<file path="config.mk">
export PLATFORM = asap7
export DESIGN_NAME = wb_sram_arbiter
export DESIGN_NICKNAME = d
export VERILOG_FILES = /design/src/rtl/wb_sram_arbiter.sv
export SDC_FILE = /design/constraint.sdc
export NUM_CORES = 1
export LEC_CHECK = 0
export BUFFER_PORTS_ARGS = -buffer_cell BUFx2_ASAP7_75t_R
export CORE_MARGIN = 0.5
export CORE_UTILIZATION = 40
export CORNER = WC
export CTS_CLUSTER_SIZE = 20
export DETAILED_ROUTE_END_ITERATION = 10
export PLACE_DENSITY_LB_ADDON = 0.1
export SYNTH_ARGS = -nofsm -noshare
export SYNTH_HDL_FRONTEND = slang
export SYNTH_SLANG_ARGS = --single-unit
</file>
<file path="constraint.sdc">
# times in ps, capacitances in fF
create_clock -name clk_i -period 1045 [get_ports clk_i]
set_input_delay 104.5 -clock clk_i [delete_from_list [all_inputs] [get_ports clk_i]]
set_output_delay 104.5 -clock clk_i [all_outputs]
set_load 3 [all_outputs]
</file>
<file path="src/rtl/wb_sram_arbiter.sv">
// Two-master round-robin Wishbone arbiter in front of the SRAM controller slave.
// Whole bus cycles are granted; a per-strobe wait-state timeout forces an error.
module wb_sram_arbiter #(
  parameter int ADDR_WIDTH     = 24,
  parameter int TIMEOUT_CYCLES = 255
) (
  input  logic                  clk_i,
  input  logic                  rst_ni,
  input  logic                  m0_cyc_i,
  input  logic                  m0_stb_i,
  input  logic                  m0_we_i,
  input  logic [ADDR_WIDTH-1:0] m0_adr_i,
  input  logic [7:0]            m0_dat_i,
  output logic                  m0_ack_o,
  output logic                  m0_err_o,
  output logic                  m0_rty_o,
  output logic [7:0]            m0_dat_o,
  input  logic                  m1_cyc_i,
  input  logic                  m1_stb_i,
  input  logic                  m1_we_i,
  input  logic [ADDR_WIDTH-1:0] m1_adr_i,
  input  logic [7:0]            m1_dat_i,
  output logic                  m1_ack_o,
  output logic                  m1_err_o,
  output logic                  m1_rty_o,
  output logic [7:0]            m1_dat_o,
  output logic                  s_cyc_o,
  output logic                  s_stb_o,
  output logic                  s_we_o,
  output logic [ADDR_WIDTH-1:0] s_adr_o,
  output logic [7:0]            s_dat_o,
  input  logic                  s_ack_i,
  input  logic                  s_err_i,
  input  logic                  s_rty_i,
  input  logic [7:0]            s_dat_i,
  output logic [1:0]            grant_o,
  output logic                  timeout_o
);

  localparam int CW = (TIMEOUT_CYCLES > 0) ? $clog2(TIMEOUT_CYCLES + 1) : 1;

  typedef enum logic [1:0] {IDLE = 2'd0, GNT0 = 2'd1, GNT1 = 2'd2} state_t;

  state_t          r_state, w_state_d;
  logic            r_last, w_last_d;
  logic [CW-1:0]   r_cnt;
  logic            w_term, w_force;

  assign w_term  = s_ack_i | s_err_i | s_rty_i;
  // A slave termination in the limit cycle takes precedence over the forced error.
  assign w_force = (TIMEOUT_CYCLES != 0) && (r_cnt == CW'(TIMEOUT_CYCLES)) &&
                   (r_state != IDLE) && !w_term;

  assign m0_dat_o  = s_dat_i;
  assign m1_dat_o  = s_dat_i;
  assign grant_o   = {r_state == GNT1, r_state == GNT0};
  assign timeout_o = w_force;

  always_ff @(posedge clk_i or negedge rst_ni) begin
    if (!rst_ni) begin
      r_state <= IDLE;
      r_last  <= 1'b1;
    end else begin
      r_state <= w_state_d;
      r_last  <= w_last_d;
    end
  end

  always_comb begin
    w_state_d = r_state;
    w_last_d  = r_last;
    s_cyc_o   = 1'b0;
    s_stb_o   = 1'b0;
    s_we_o    = 1'b0;
    s_adr_o   = '0;
    s_dat_o   = '0;
    m0_ack_o  = 1'b0;
    m0_err_o  = 1'b0;
    m0_rty_o  = 1'b0;
    m1_ack_o  = 1'b0;
    m1_err_o  = 1'b0;
    m1_rty_o  = 1'b0;
    case (r_state)
      IDLE: begin
        if (m0_cyc_i && (!m1_cyc_i || r_last)) begin
          w_state_d = GNT0;
          w_last_d  = 1'b0;
        end else if (m1_cyc_i) begin
          w_state_d = GNT1;
          w_last_d  = 1'b1;
        end
      end
      GNT0: begin
        s_cyc_o  = m0_cyc_i;
        s_stb_o  = m0_stb_i & ~w_force;
        s_we_o   = m0_we_i;
        s_adr_o  = m0_adr_i;
        s_dat_o  = m0_dat_i;
        m0_ack_o = s_ack_i & ~w_force;
        m0_err_o = (s_err_i & ~w_force) | w_force;
        m0_rty_o = s_rty_i & ~w_force;
        if (!m0_cyc_i) w_state_d = IDLE;
      end
      GNT1: begin
        s_cyc_o  = m1_cyc_i;
        s_stb_o  = m1_stb_i & ~w_force;
        s_we_o   = m1_we_i;
        s_adr_o  = m1_adr_i;
        s_dat_o  = m1_dat_i;
        m1_ack_o = s_ack_i & ~w_force;
        m1_err_o = (s_err_i & ~w_force) | w_force;
        m1_rty_o = s_rty_i & ~w_force;
        if (!m1_cyc_i) w_state_d = IDLE;
      end
      default: w_state_d = IDLE;
    endcase
  end

  // Counts unterminated strobe cycles; any grant change restarts the window.
  always_ff @(posedge clk_i or negedge rst_ni) begin
    if (!rst_ni)
      r_cnt <= '0;
    else if ((w_state_d != r_state) || w_term || w_force)
      r_cnt <= '0;
    else if (s_stb_o)
      r_cnt <= r_cnt + 1'b1;
  end

endmodule

</file>
==> summary.md <==
| Metric | Value |
|---|---|
| Status | `completed` |
| Maximum net fanout on the critical path | `11` |
| Port bufs | `118` |
| GPL Wtd Cong | `0.564` |
| Clk buf depth | `2` |
| Number of stages on the worst setup path | `5` |
| Hold buffer count at cts | `0` |
| Net count reported at finish | `323` |
| DRT antenna net count | `0` |
| Clock Power Share | `9.4%` |
| YS warnings | `1` |
| H-tree levels | `1` |
| Fraction of the yosys area taken by sequential cells | `24.6%` |
| Final Skew | `4.68 ps` |
| Core ar. | `between 30 and 40 um^2` |
| Root Buffer Master | `BUFx2` |
| Library cells used by synthesis | `25` |
| Pleak | `279 nW` |
| Critical path's top delay family | `simple AND/OR/NAND/NOR gates` |
| Max-slew headroom | `52.8%` |
| Drt first pass iters | `3` |
| Remaining DRCs | `0` |
| Crit path cell chain | `OR5x1, OR4x1, OAI21x1, INVx1, BUFx2` |
| Wirelength per Cell | `~1.7 um` |
| NetSw | `32.3 uW` |
| Crit path buf inv count | `2` |
| Fin Hold WS | `43.7 ps` |
| Routed wl M4 | `between 70 and 80 um` |
| Reg2reg end | `r_cnt[0]$_DFFE_PN0P_` |
| CTS tree | `built` |
| Ratio of final minimum period to clock period | `55.8%` |
| Worst-Skew Late Latency | `59 ps` |
| Flops & latches, synth | `11` |
| Detail Placement HPWL | `399 um` |
| Rows | `23` |
| Drt first-iter violations | `31` |
| I/O pin cnt | `143` |
| Total Wirelength | `471 um` |
| Crit path from | `r_cnt[0]$_DFFE_PN0P_` |
| # Post-CTS Setup Buffers | `0` |
| # setup viols final | `0` |
| Clock period minus worst slack | `583 ps` |
| Seq pwr share | `15.7%` |
| Chip width | `7.51 um` |
| Worst-Margin Slew | `151 ps` |
| RSZ-0062 raised after global routing | `false` |
| Share of post-route cells with drive strength above 1 | `~60%` |
| Syn Area/Cell | `0.125 um^2` |
| Max-slew violations | `0` |
| Setup TNS | `0 ps` |
| Hold Crit Class | `input port to asynchronous set/reset pin` |
| WP data arrival | `479 ps` |
| Crit path largest cell delay | `123 ps` |
| Via count | `1778` |
| Kind of critical path | `flop to output pin` |
| Switching Share | `49.5%` |
| Crit path capture type | `output pin` |
| Wl on M2 | `~150 um` |
| Final Hold Viols | `0` |
| M3 Routed Length | `189 um` |
| Post-Syn Instances | `136` |
| Reg-to-reg startpoint | `r_state[1]$_DFF_PN0_` |
| CP required | `941 ps` |
| Full die area | `56.4 um^2` |
| Vias in the first global route | `1733` |
| R2R Setup Slk | `572 ps` |
| Ant diodes | `0` |
| Die height | `around 7.5 um` |
| Worst path slowest cell | `DFFASRHQNx1` |
| Reg clk slew, reported paths | `31 ps` |
| Total CTS buffers | `3` |
| Max IR drop VDD | `between 800 and 900 uV` |
| Power per Cell Area | `around 2600 mW/mm^2` |
| Internal power component | `32.6 uW` |
| FF-to-FF path depth | `5` |
| P&R area growth vs syn | `49.7%` |
| Initial Util | `42.5%` |
| First-pass GRT wire length | `760 um` |
| Number of clock sinks | `11` |
| DR vias/cell | `6.24` |
| Combinational Power Share | `75.0%` |
| Worst setup SP type | `flop` |
| Maxcap violations | `0` |
| Gr usage total | `about a tenth` |
| Fmax achieved | `1710 MHz` |
| Post-cts sizing count | `0` |
| Fillers | `249` |
| Post-synthesis cell area | `16.9 um^2` |
| Largest net degree at the start of global routing | `38` |
| CP endpoint | `s_stb_o` |
| Grt ovf | `0` |
[cell type report]
| type | count | area, um^2 | share of cell area (%) |
|---|---|---|---|
| Tap cell | 46 | 1.34 | 5.29 |
| Inverter | 7 | 0.335 | 1.32 |
| Sequential cell | 11 | 4.17 | 16.4 |
| Multi-Input combinational cell | 88 | 10.1 | 40.0 |
| Clock buffer | 4 | 0.292 | 1.15 |
| Tie cell | 11 | 0.481 | 1.90 |
| Timing Repair Buffer | 118 | 8.60 | 33.9 |
[per-stage QoR]
stage | total power [mW] | instances | instance area, um^2 | setup WS [ps] | utilization, %
2_1_floorplan | 0.0453 | 146 | 17.4 | 570 | -
3_3_place_gp | 0.0596 | 281 | 25.1 | 535 | 62.8
3_5_place_dp | 0.0595 | 281 | 25.1 | 532 | 62.8
4_1_cts | 0.0657 | 285 | 25.4 | 462 | 63.5
5_1_grt | 0.0679 | 285 | 25.4 | 439 | 63.5
6_report | 0.0652 | 285 | 25.4 | 462 | 63.5
[power groups by stage]
stage	Sequential, mW	Combinational (mW)	Clock [mW]
2_1_floorplan	0.00878	0.0365	0
3_3_place_gp	0.0104	0.0492	0
3_5_place_dp	0.0104	0.0491	0
4_1_cts	0.0102	0.0493	0.00619
5_1_grt	0.0104	0.0510	0.00647
6_report	0.0102	0.0489	0.00610
[worst min-delay path by stage]
stage	to	start
finish	r_cnt[7]$_DFFE_PN0P_	rst_ni
global placement	r_cnt[7]$_DFFE_PN0P_	r_cnt[7]$_DFFE_PN0P_
CTS	r_cnt[7]$_DFFE_PN0P_	rst_ni
global route	r_cnt[7]$_DFFE_PN0P_	rst_ni
floorplan	r_last$_DFFE_PN1P_	rst_ni
detailed placement	r_cnt[7]$_DFFE_PN0P_	r_cnt[7]$_DFFE_PN0P_
[layer usage]
| metal | vias to the layer above | GRT usage [%] | share of wire, % |
|---|---|---|---|
| M1 | 685 | - | - |
| M2 | 827 | 21.9 | 31 |
| M3 | 167 | 18.2 | 40 |
| M4 | 99 | 5.39 | 15 |
| M5 | 0 | 6.45 | 13 |
| M6 | 0 | 0 | 0 |
| M7 | - | 0 | 0 |
[state kept, by name, indices dropped and copies added (netlist names)]
| name | flops |
|---|---|
| r_last | 1 |
| r_state | 2 |
| r_cnt | 8 |
[placed cells by master (no fill, tap or decap), types with 2 or more instances in the layout]
cell,count
AND2x2,6
OR3x1,7
TIEHIx1,11
NAND2x1,3
AO22x1,34
OAI21x1,6
INVx1,6
AND3x1,9
BUFx2,122
OA211x2,5
OR5x1,2
OA21x2,3
NOR2x1,3
OR2x2,3
DFFASRHQNx1,11
[cells by family (layout without fill, tap and decap cells)]
logic type,count (synthesis),after routing,share of synthesized area (%)
compound gates,53,53,40.9
buf+inv,36,129,15.3
simple gates,34,34,18.0
flops,11,11,24.6
other cells,1,11,0.258
xor+xnor,1,1,0.947
[Yosys cell counts (all sizes together)]
| master | n | area (um^2) |
|---|---|---|
| AND2 | 6 | 0.525 |
| AND3 | 9 | 0.787 |
| AO21 | 1 | 0.0875 |
| AO211 | 1 | 0.233 |
| AO22 | 34 | 4.46 |
| AO31 | 1 | 0.233 |
| AOI211 | 1 | 0.175 |
| BUF | 29 | 2.26 |
| DFFASRHQN | 11 | 4.17 |
| INV | 7 | 0.335 |
| NAND2 | 3 | 0.262 |
| NOR2 | 3 | 0.262 |
| OA21 | 3 | 0.306 |
| OA211 | 5 | 0.583 |
| OAI21 | 6 | 0.700 |
| OAI22 | 1 | 0.146 |
| OR2 | 3 | 0.262 |
| OR3 | 7 | 0.612 |
| OR4 | 1 | 0.102 |
| OR5 | 2 | 0.233 |
| TIEHI | 1 | 0.0437 |
| XNOR2 | 1 | 0.160 |
No activity file was read; power rests on OpenSTA's default activity.
